`src/rtl/operand_entry.sv`:
```
// rtl/operand_entry.sv - sequential A/B/opcode entry from shared switches, debounced ENTER/CLEAR; optional ENTRY_TIMEOUT_EN idle abort
module operand_entry #(
    parameter int N              = 3,
    parameter int DEB_CYCLES     = 250000,
    parameter int TIMEOUT_CYCLES = 500000000
) (
    input  logic         clk,
    input  logic         rst,
    input  logic [N-1:0] sw,
    input  logic [1:0]   op_sw,
    input  logic         btn_enter,
    input  logic         btn_clear,
    output logic [N-1:0] a,
    output logic [N-1:0] b,
    output logic [1:0]   op,
    output logic         valid,
    output logic [1:0]   step
);

    typedef enum logic [1:0] {
        S_A   = 2'd0,
        S_B   = 2'd1,
        S_OP  = 2'd2,
        S_RUN = 2'd3
    } state_t;

    localparam int DW = $clog2(DEB_CYCLES + 1);
    localparam logic [DW-1:0] DEB_LAST = DW'(DEB_CYCLES - 1);

    // Index 0 is ENTER, index 1 is CLEAR.
    logic [1:0]    btn_raw;
    logic [1:0]    sync1_q, sync1_d;
    logic [1:0]    sync2_q, sync2_d;
    logic [1:0]    deb_q, deb_d;
    logic [1:0]    press_q, press_d;
    logic [DW-1:0] cnt_q [2];
    logic [DW-1:0] cnt_d [2];

    state_t        state_q, state_d;
    logic [N-1:0]  a_q, a_d, b_q, b_d;
    logic [1:0]    op_q, op_d;
    logic          valid_q, valid_d;

    logic          enter_pulse;
    logic          clear_pulse;
    logic          timeout;

    assign btn_raw     = {btn_clear, btn_enter};
    assign enter_pulse = press_q[0];
    assign clear_pulse = press_q[1];

    // Two-stage synchronizer, then a stable-run counter that flips the debounced level
    always_comb begin
        sync1_d = btn_raw;
        sync2_d = sync1_q;
        deb_d   = deb_q;
        press_d = 2'b00;
        for (int i = 0; i < 2; i++) begin
            cnt_d[i] = '0;
            if (sync2_q[i] != deb_q[i]) begin
                if (cnt_q[i] == DEB_LAST) begin
                    deb_d[i]   = ~deb_q[i];
                    press_d[i] = ~deb_q[i];
                end else begin
                    cnt_d[i] = cnt_q[i] + 1'b1;
                end
            end
        end
    end

    // Button conditioning registers
    always_ff @(posedge clk) begin
        if (rst) begin
            sync1_q <= 2'b00;
            sync2_q <= 2'b00;
            deb_q   <= 2'b00;
            press_q <= 2'b00;
            cnt_q   <= '{default: '0};
        end else begin
            sync1_q <= sync1_d;
            sync2_q <= sync2_d;
            deb_q   <= deb_d;
            press_q <= press_d;
            cnt_q   <= cnt_d;
        end
    end

`ifdef ENTRY_TIMEOUT_EN
    localparam int TW = $clog2(TIMEOUT_CYCLES + 1);
    localparam logic [TW-1:0] TO_LAST = TW'(TIMEOUT_CYCLES - 1);

    logic [TW-1:0] idle_q, idle_d;

    // A fresh ENTER in the last idle cycle wins over the abort.
    assign timeout = ((state_q == S_B) || (state_q == S_OP)) &&
                     (idle_q == TO_LAST) && !enter_pulse;

    // Idle counter only runs while parked mid-entry
    always_comb begin
        idle_d = '0;
        if (((state_q == S_B) || (state_q == S_OP)) && !enter_pulse &&
            !clear_pulse && (state_d == state_q)) begin
            idle_d = idle_q + 1'b1;
        end
    end

    // Idle counter register
    always_ff @(posedge clk) begin
        if (rst) begin
            idle_q <= '0;
        end else begin
            idle_q <= idle_d;
        end
    end
`else
    assign timeout = 1'b0;
`endif

    // State and operand registers
    always_ff @(posedge clk) begin
        if (rst) begin
            state_q <= S_A;
            a_q     <= '0;
            b_q     <= '0;
            op_q    <= 2'b00;
            valid_q <= 1'b0;
        end else begin
            state_q <= state_d;
            a_q     <= a_d;
            b_q     <= b_d;
            op_q    <= op_d;
            valid_q <= valid_d;
        end
    end

    // Next state: abort (clear or timeout) beats ENTER
    always_comb begin
        state_d = state_q;
        if (clear_pulse || timeout) begin
            state_d = S_A;
        end else if (enter_pulse) begin
            case (state_q)
                S_A:   state_d = S_B;
                S_B:   state_d = S_OP;
                S_OP:  state_d = S_RUN;
                S_RUN: state_d = S_A;
            endcase
        end
    end

    // Operand capture; values persist across S_RUN -> S_A until overwritten
    always_comb begin
        a_d     = a_q;
        b_d     = b_q;
        op_d    = op_q;
        if (clear_pulse || timeout) begin
            a_d  = '0;
            b_d  = '0;
            op_d = 2'b00;
        end else if (enter_pulse) begin
            case (state_q)
                S_A:     a_d  = sw;
                S_B:     b_d  = sw;
                S_OP:    op_d = op_sw;
                default: ;
            endcase
        end
        valid_d = (state_d == S_RUN);
    end

    assign a     = a_q;
    assign b     = b_q;
    assign op    = op_q;
    assign valid = valid_q;
    assign step  = state_q;

endmodule
```
`config.mk`:
```
export PLATFORM = asap7
export DESIGN_NAME = operand_entry
export DESIGN_NICKNAME = d
export VERILOG_FILES = /design/src/rtl/operand_entry.sv
export SDC_FILE = /design/constraint.sdc
export NUM_CORES = 1
export LEC_CHECK = 0
export BUFFER_PORTS_ARGS = -buffer_cell BUFx2_ASAP7_75t_R
export CORE_MARGIN = 1.2
export CORE_UTILIZATION = 60
export CORNER = WC
export CTS_BUF_LIST = BUFx4_ASAP7_75t_R
export DETAILED_ROUTE_END_ITERATION = 16
export PLACE_DENSITY_LB_ADDON = 0.2
export SYNTH_ARGS = -nofsm -noshare
export SYNTH_HDL_FRONTEND = slang
export SYNTH_SLANG_ARGS = --single-unit
```
`constraint.sdc`:
```
# times in ps, capacitances in fF
create_clock -name clk -period 465 [get_ports clk]
set_clock_uncertainty 20 [all_clocks]
set_input_delay 93 -clock clk [delete_from_list [all_inputs] [get_ports clk]]
set_output_delay 93 -clock clk [all_outputs]
set_load 2 [all_outputs]
```
==> metrics, run 1 <==
Final GP Congestion 0.534; vias in the first global route 2195; first-pass GRT wire length 926 µm; Max Freq 2400 MHz; Vias 2348; Max stage delay cell, worst path DFFHQNx1; All-Layer GR Usage under 10%; clock network fraction of total power 31.8%; Remaining Overflow, GRT 0; total CTS buffers 5; power share of the sequential group 65.8%; DP Wirelength 397 µm; root buffer cell BUFx4; worst vdd ir between 1 and 1.5 mV; post-CTS setup buffers 0; internal power 0.000129 W; Critical Setup Path Class reg2reg; FP Rows 28; Worst Setup End Kind register; Die Height 10.3 µm; Clock transition at path regs 47 ps; clk sinks 55; Worst Path Required about 530 ps; commonest non-fill, non-tap cell in the layout DFFHQNx1; drt pass-1 iters 4; H-tree depth 2; status finished clean; Layout area overhead 6.97%; CTS tree done; Syn Area/Cell 0.133 µm²; largest net degree at the start of global routing 18; final worst path period need about 420 ps; Pwr Density 4230 nW/µm²; crit share post-route 89.5%; Initial Utilization approximately 63%; post-synthesis cell type count 24; area of the core 58.8 µm²; placed insts around 340; Max-slew headroom 67.8%; Crit path largest cell delay 105 ps; CP arrival 479 ps; most frequent cells in the layout DFFHQNx1, INVx1, BUFx2; Final Hold Fails 0; unrepaired setup endpoints after global routing no; synthesized instance count 278; port bufs 19; Mapped Nets roughly 290; Sw Pwr 0.0000377 W; Worst Tran Pin Value 103 ps; number of remaining DRC errors 0; final std cells w/o fill 346; Crit Path Max Fanout 16; Total Routed Length 550 µm; DIE WIDTH approximately 10 µm; Nets 298; Logic pwr share 2.4%; routed length per instance 1.59 µm; initial DRC count 81; setup TNS 0 ps; Tightest Hold Check Type in2reg; Setup-failing EPs final 0; startpoint types register; ANT cells 0; Sw Ratio 22.5%; Clock Tree Buf Depth 2; Critical Path, Cell by Cell OR4x1, OR5x1, OA31x2, OA211x2; sequential share of the synthesized area 43.3%; Hold WS 5.97 ps; Post-Syn Area 37.0 µm²; Slew Viols, Final 0; critical path's top delay family simple AND/OR/NAND/NOR gates; CTS Hold Bufs 0; Die ar. around 110 µm²; Seq cells post-synth 55; Syn. warnings 1; Overall Power around 0.00017 W; number of vias per cell roughly 6.8; Max-Cap Viols 0; top-level I/O count 20; worst skew pair latency between 80 and 90 ps; share of cells above drive strength 1 26.9%; Final ANT Viol Nets 0; Leakage 489 nW; post-cts gate resize count 0; CP Buf/Inv Count 0
==> state kept, by name, indices dropped and copies added, names as in the netlist <==
| name | count |
|---|---|
| op | 2 |
| deb_q | 2 |
| cnt_q | 36 |
| sync1_q | 2 |
| sync2_q | 2 |
| step | 2 |
| valid | 1 |
| a | 3 |
| press_q | 2 |
| b | 3 |
==> stage by stage <==
step | area, µm² | utilization [%] | worst slack [ps]
after floorplan | 37.0 | - | 51.8
after global placement | 38.9 | 66.1 | 59.3
after detailed placement | 38.9 | 66.1 | 56.3
after CTS | 39.6 | 67.4 | 50.3
after global routing | 39.6 | 67.4 | 39.3
final | 39.6 | 67.4 | 49.0
==> area by class of cell <==
cell class | instances | area, µm²
fill | 319 | 19.2
multi-input combinational | 172 | 18.0
sequential | 55 | 16.0
timing repair buffer | 27 | 1.98
tap | 56 | 1.63
inverter | 28 | 1.22
clock buffer | 5 | 0.510
clock inverter | 3 | 0.248
==> power groups by stage <==
| stage | Sequential [W] | Clock (W) | Combinational, W |
|---|---|---|---|
| after global routing | 0.000110 | 0.0000572 | 0.00000418 |
| after global placement | 0.000115 | 0 | 0.00000395 |
| after CTS | 0.000110 | 0.0000541 | 0.00000399 |
| after floorplan | 0.000115 | 0 | 0.00000241 |
| after detailed placement | 0.000115 | 0 | 0.00000396 |
| final | 0.000110 | 0.0000533 | 0.00000398 |
==> cells in the mapped netlist, drive strengths merged <==
cell type   n  area (µm²)
AND2       11       0.962
AND3       18        1.57
AND4       19        1.94
AND5        1       0.117
AO21        2       0.175
AO31        1       0.233
AOI211      1       0.175
BUF        23        1.79
DFFHQN     55        16.0
INV        28        1.22
NAND2      18        1.57
NAND3       1       0.160
NOR2        9       0.787
NOR3        2       0.321
OA211      13        1.52
OA31        1       0.219
OAI21      16        1.87
OR2         6       0.525
OR3        20        1.75
OR4        16        1.63
OR5         6       0.700
XNOR2       3       0.481
XOR2        8        1.28
==> worst paths after layout <==
check,to,startpoint,cells past startpoint,slack [ps]
hold / removal,sync2_q[0],rst,2,6
setup reg to reg,cnt_q[13],cnt_q[1],4,49
setup / recovery,cnt_q[13],cnt_q[1],4,49
hold reg to reg,sync2_q[0],sync1_q[0],1,52
==> logic make-up after synthesis <==
group | synth area share [%]
buf+inv | 8.15
simple gates | 32.5
flops | 43.3
compound gates | 11.3
xor+xnor | 4.76
==> routing by layer <==
layer / track usage [%] / part of all wire, % / vias up / wire, µm
M1: - / - / 986 / -
M2: 16.4 / 43 / 1242 / 234
M3: 12.4 / 46 / 107 / 253
M4: 2.37 / 9.5 / 13 / 52
M5: 1.40 / 1.6 / 0 / 9
M6: 0 / 0 / 0 / 0
M7: 0 / 0 / - / 0
No activity file was read; power rests on OpenSTA's default activity.
==> run 2, diff against run 1 <==
Settings changed: MAX_ROUTING_LAYER set to M5.
==> run 2 against run 1 <==
  * Power shrank 0.20%
  * Register-to-register slack gained 4 ps
  * Final cell count is the same
  * Non-clock buffer count is the same
  * Sequential share of layout area is the same
  * Hold slack gained 0.18 ps
  * Sequential power is essentially flat
  * Worst setup slack gained 3.9 ps
  * Routed wire length shrank 2.4%
  * Critical path depth is the same
  * Largest power group unchanged
  * Highest routed layer unchanged
==> metrics, run 2 (synthesized netlist as in run 1, its figures left out) <==
Setup-failing EPs final 0 (unchanged); top-level I/O count 20 (unchanged); Clock transition at path regs 47 ps (about the same); DP Wirelength 390 µm (-1.6%); Total Routed Length 537 µm (-2.4%); Logic pwr share 2.4% (about the same); Initial Utilization 63.0% (unchanged); reg-to-reg startpoint cnt_q[1]; Tightest Hold Check Type in2reg; Hold WS 6.15 ps (+0.176 ps); cell depth of the worst flop-to-flop path 4 (unchanged); area post-placement 38.9 µm² (unchanged); Sw Pwr 0.0000373 W (-0.90%); startpoint types register; Vias 2342 (-0.26%); Final GP Congestion 0.575 (+7.8%); All-Layer GR Usage 8.66% (+2.0 points); Critical Setup Path Class reg2reg; largest net degree at the start of global routing 18 (unchanged); routed length per instance 1.55 µm (-2.4%); CTS Hold Bufs 0 (unchanged); Crit path largest cell delay 105 ps (about the same); share of cells above drive strength 1 26.9% (unchanged); flop-to-flop setup slack 53 ps (+4 ps); Setup WS post-layout 52.8 ps (+3.86 ps); Worst Path Required 532 ps (+4 ps); internal power 0.000129 W (about the same); WL M4 46 µm (-12%); H-tree depth 2 (unchanged); Max-Cap Viols 0 (unchanged); Worst Setup EP cnt_q[14]; r2r endpoint cnt_q[14]; CP arrival 479 ps (about the same); WL M3 251 µm (-0.79%); Leakage 489 nW (unchanged); Worst Tran Pin Value 99.2 ps (-3.65 ps); root buffer cell BUFx4; Max stage delay cell, worst path DFFHQNx1; clk sinks 55 (unchanged); crit share post-route 88.6% (-0.83 points); setup TNS 0 ps (unchanged); DRT M2 WL 229 µm (-2.1%); unrepaired setup endpoints after global routing no; total CTS buffers 5 (unchanged); first-pass GRT wire length 925 µm (-0.11%); initial DRC count 89 (+9.9%); ANT cells 0 (unchanged); Die ar. 105 µm² (unchanged); commonest non-fill, non-tap cell in the layout DFFHQNx1; post-cts gate resize count 0 (unchanged); status finished clean; Remaining Overflow, GRT 0 (unchanged); pre-CTS setup slack 54.4 ps (-1.95 ps); Max Freq 2430 MHz (+0.94%); worst skew pair latency 86 ps (about the same); Crit Path Max Fanout 16 (unchanged); Slew Viols, Final 0 (unchanged); critical path startpoint cnt_q[1]; Clock Tree Buf Depth 2 (unchanged); number of remaining DRC errors 0 (unchanged); Layout area overhead 6.97% (unchanged); Final Hold Fails 0 (unchanged); drt pass-1 iters 4 (unchanged); Pwr Density 4220 nW/µm² (-0.20%); Max-slew headroom 69.0% (+1.1 points); Sw Ratio 22.3% (-0.16 points); final worst path period need 412 ps (-3.86 ps); Die Height 10.3 µm (unchanged); DIE WIDTH 10.3 µm (unchanged); most frequent cells in the layout DFFHQNx1, INVx1, BUFx2; power share of the sequential group 65.9% (about the same); post-CTS setup buffers 0 (unchanged); area of the core 58.8 µm² (unchanged); Largest register FFs 36 (unchanged); worst vdd ir 1.57 mV (+11%); Critical Path, Cell by Cell OR4x1, OR5x1, OA31x2, OA211x2; Nets 298 (unchanged); FP Rows 28 (unchanged); vias in the first global route 2186 (-0.41%); port bufs 19 (unchanged); CTS tree done; Worst Setup End Kind register; Final ANT Viol Nets 0 (unchanged); final instance area 39.6 µm² (unchanged); clock network fraction of total power 31.7% (about the same); number of vias per cell 6.77 (-0.26%); Reg with most FFs cnt_q
-- run 2: cell counts in the layout (fill, tap and decap cells not counted) --
No cell type changed its count.
-- run 2: area by class of cell --
type,instances,area [µm²]
inverter,28,1.22
clock inverter,3,0.248
clock buffer,5,0.510
sequential,55,16.0
fill,328,19.2
timing repair buffer,27,1.98
multi-input combinational,172,18.0
tap,56,1.63
-- run 2: power groups by stage --
stage	sequential (W)	clock (W)	combinational, W
floorplan	0.000115	0	0.00000241
global placement	0.000115	0	0.00000395
detailed placement	0.000115	0	0.00000392
CTS	0.000110	0.0000542	0.00000395
global route	0.000110	0.0000573	0.00000414
finish	0.000110	0.0000530	0.00000393
-- run 2: critical path: cells and delay by family, from the launching register on --
family | cells | cell delay [ps]
compound gates | 2 | 141
flops | 1 | 105
simple gates | 2 | 147
-- run 2: how the worst min path moves through the flow --
stage	start	end	slack, ps	cells after the start
final	rst	deb_q[0]	6	2
after floorplan	sync1_q[0]	sync2_q[0]	50	1
after global routing	rst	sync2_q[0]	4	2
after detailed placement	sync1_q[0]	sync2_q[0]	53	1
after CTS	rst	deb_q[0]	6	2
after global placement	sync1_q[0]	sync2_q[0]	52	1
-- run 2: routing by layer --
layer | up-vias | track usage, % | part of all wire, %
M5 | 0 | 1.77 | 1.9
M3 | 98 | 12.3 | 47
M6 | 0 | - | 0
M2 | 1245 | 16.2 | 43
M7 | - | - | 0
M4 | 13 | 2.18 | 8.6
M1 | 986 | - | -
-- run 2: through the flow --
| stage | total power, W | cells | util [%] |
|---|---|---|---|
| global route | 0.000172 | 346 | 67.4 |
| detailed placement | 0.000119 | 338 | 66.1 |
| floorplan | 0.000117 | 278 | - |
| global placement | 0.000119 | 338 | 66.1 |
| CTS | 0.000168 | 346 | 67.4 |
| finish | 0.000167 | 346 | 67.4 |
==> run 3, diff against run 2 <==
Settings changed: PLACE_DENSITY set to 0.87, PLACE_DENSITY_LB_ADDON 0.2 to unset.
Clock period 465 ps to 510 ps, I/O delays scaled along.
==> run 3 against run 2 <==
  * Fmax shrank 3.6%
  * Combinational power shrank 14%
  * Die area is the same
  * Design area shrank 1.0%
  * Clock power shrank 6.0%
  * Register-to-register slack gained 30 ps
  * Largest cell class unchanged
  * Highest routed layer unchanged
==> metrics, run 3 (synthesized netlist as in run 1, its figures left out) <==
DRT M2 WL 221 µm (-3.5%); post-CTS setup buffers 0 (unchanged); most frequent cells in the layout DFFHQNx1, INVx1, BUFx2; status finished clean; setup TNS 0 ps (unchanged); Clock Tree Buf Depth 2 (unchanged); worst skew pair latency 86 ps (about the same); H-tree depth 2 (unchanged); CTS Hold Bufs 0 (unchanged); Max-Cap Viols 0 (unchanged); DP Wirelength 392 µm (+0.54%); Final Hold Fails 0 (unchanged); Worst Path Required 555 ps (+23 ps); drt pass-1 iters 4 (unchanged); post-cts gate resize count 0 (unchanged); root buffer cell BUFx4; commonest non-fill, non-tap cell in the layout DFFHQNx1; All-Layer GR Usage 8.58% (-0.076 points); DIE WIDTH 10.3 µm (unchanged); Final GP Congestion 0.563 (-2.1%); crit share post-route 83.8% (-4.8 points); Setup-failing EPs final 0 (unchanged); port bufs 19 (unchanged); Slew Viols, Final 0 (unchanged); Overall Power 0.000154 W (-8.0%); Max-slew headroom 39.8% (-29 points); largest net degree at the start of global routing 19 (+1); Initial Utilization 63.0% (unchanged); Layout area overhead 5.86%; number of vias per cell 6.83 (+0.85%); top-level I/O count 20 (unchanged); total CTS buffers 5 (unchanged); Reg with most FFs cnt_q; Hold WS 12.7 ps (+6.56 ps); Worst Tran Pin Value 193 ps (+93.5 ps); Crit Path Max Fanout 7 (-9); Worst Setup End Kind register; WL M4 39 µm (-15%); Tightest Hold Check Type in2reg; FP Rows 28 (unchanged); number of remaining DRC errors 0 (unchanged); unrepaired setup endpoints after global routing no; CP arrival 473 ps (-7 ps); CTS tree done; Die ar. 105 µm² (unchanged); Die Height 10.3 µm (unchanged); routed length per instance 1.57 µm (+1.4%); Remaining Overflow, GRT 0 (unchanged); Nets 292 (-2.0%); Vias 2321 (-0.90%); Clock transition at path regs 47 ps (about the same); area of the core 58.8 µm² (unchanged); Largest register FFs 36 (unchanged); ANT cells 0 (unchanged); Total Routed Length 535 µm (-0.37%); initial DRC count 63 (-29%); clk sinks 55 (unchanged); Max Freq 2340 MHz (-3.6%); vias in the first global route 2147 (-1.8%); first-pass GRT wire length 916 µm (-0.97%); WL M3 267 µm (+6.4%); Final ANT Viol Nets 0 (unchanged); share of cells above drive strength 1 25.4% (-1.5 points); Pwr Density 3920 nW/µm² (-7.1%); Critical Setup Path Class reg2reg; startpoint types register; worst vdd ir 1.50 mV (-4.2%); final worst path period need 428 ps (+15.3 ps); Leakage 481 nW (-1.7%)
[run 3: cell count changes in the layout (fill, tap and decap cells not counted)]
cell	previous run	this run
INVx2	1	0
BUFx3	1	0
INVx5	1	2
BUFx2	26	21
[run 3: power breakdown]
| group | total, W | switching, W | internal (W) |
|---|---|---|---|
| Sequential | 0.000101 | 0.000000385 | 0.000100 |
| Clock | 0.0000498 | 0.0000329 | 0.0000169 |
| Combinational | 0.00000337 | 0.00000155 | 0.00000149 |
[run 3: final timing paths]
kind | cells past startpoint | endpoint | startpoint | slack (ps)
worst max-delay path | 4 | cnt_q[27] | cnt_q[18] | 82
worst min-delay path | 2 | sync2_q[1] | rst | 13
worst max register to register | 4 | cnt_q[27] | cnt_q[18] | 82
worst min register to register | 1 | sync2_q[1] | sync1_q[1] | 49
[run 3: cell type report]
class / count / area (µm²)
Clock buffer: 5 / 0.510
Fill cell: 309 / 19.6
Inverter: 28 / 1.22
Multi-Input combinational cell: 172 / 18.0
Tap cell: 56 / 1.63
Timing Repair Buffer: 21 / 1.53
Clock inverter: 3 / 0.292
Sequential cell: 55 / 16.0
[run 3: per-layer routing]
metal	vias to the layer above	part of all wire, %	GRT usage (%)
M5	0	1.3	1.44
M1	974	-	-
M3	69	50	13.1
M7	-	0	-
M2	1271	41	15.4
M4	7	7.3	2.06
M6	0	0	-
[run 3: through the flow]
stage / setup slack, ps / instances / cell area (µm²) / utilization, %
after floorplan: 96.8 / 278 / 37.0 / -
after global placement: 96.3 / 332 / 38.4 / 65.4
after detailed placement: 90.2 / 332 / 38.4 / 65.4
after CTS: 83.2 / 340 / 39.2 / 66.7
after global routing: 71.5 / 340 / 39.2 / 66.7
final: 82.5 / 340 / 39.2 / 66.7
[run 3: critical path: stages, from the launching register on]
cell,delay (ps)
DFFHQNx1,115
OR4x1,98
OR4x1,81
XOR2x2,57
AND3x1,36
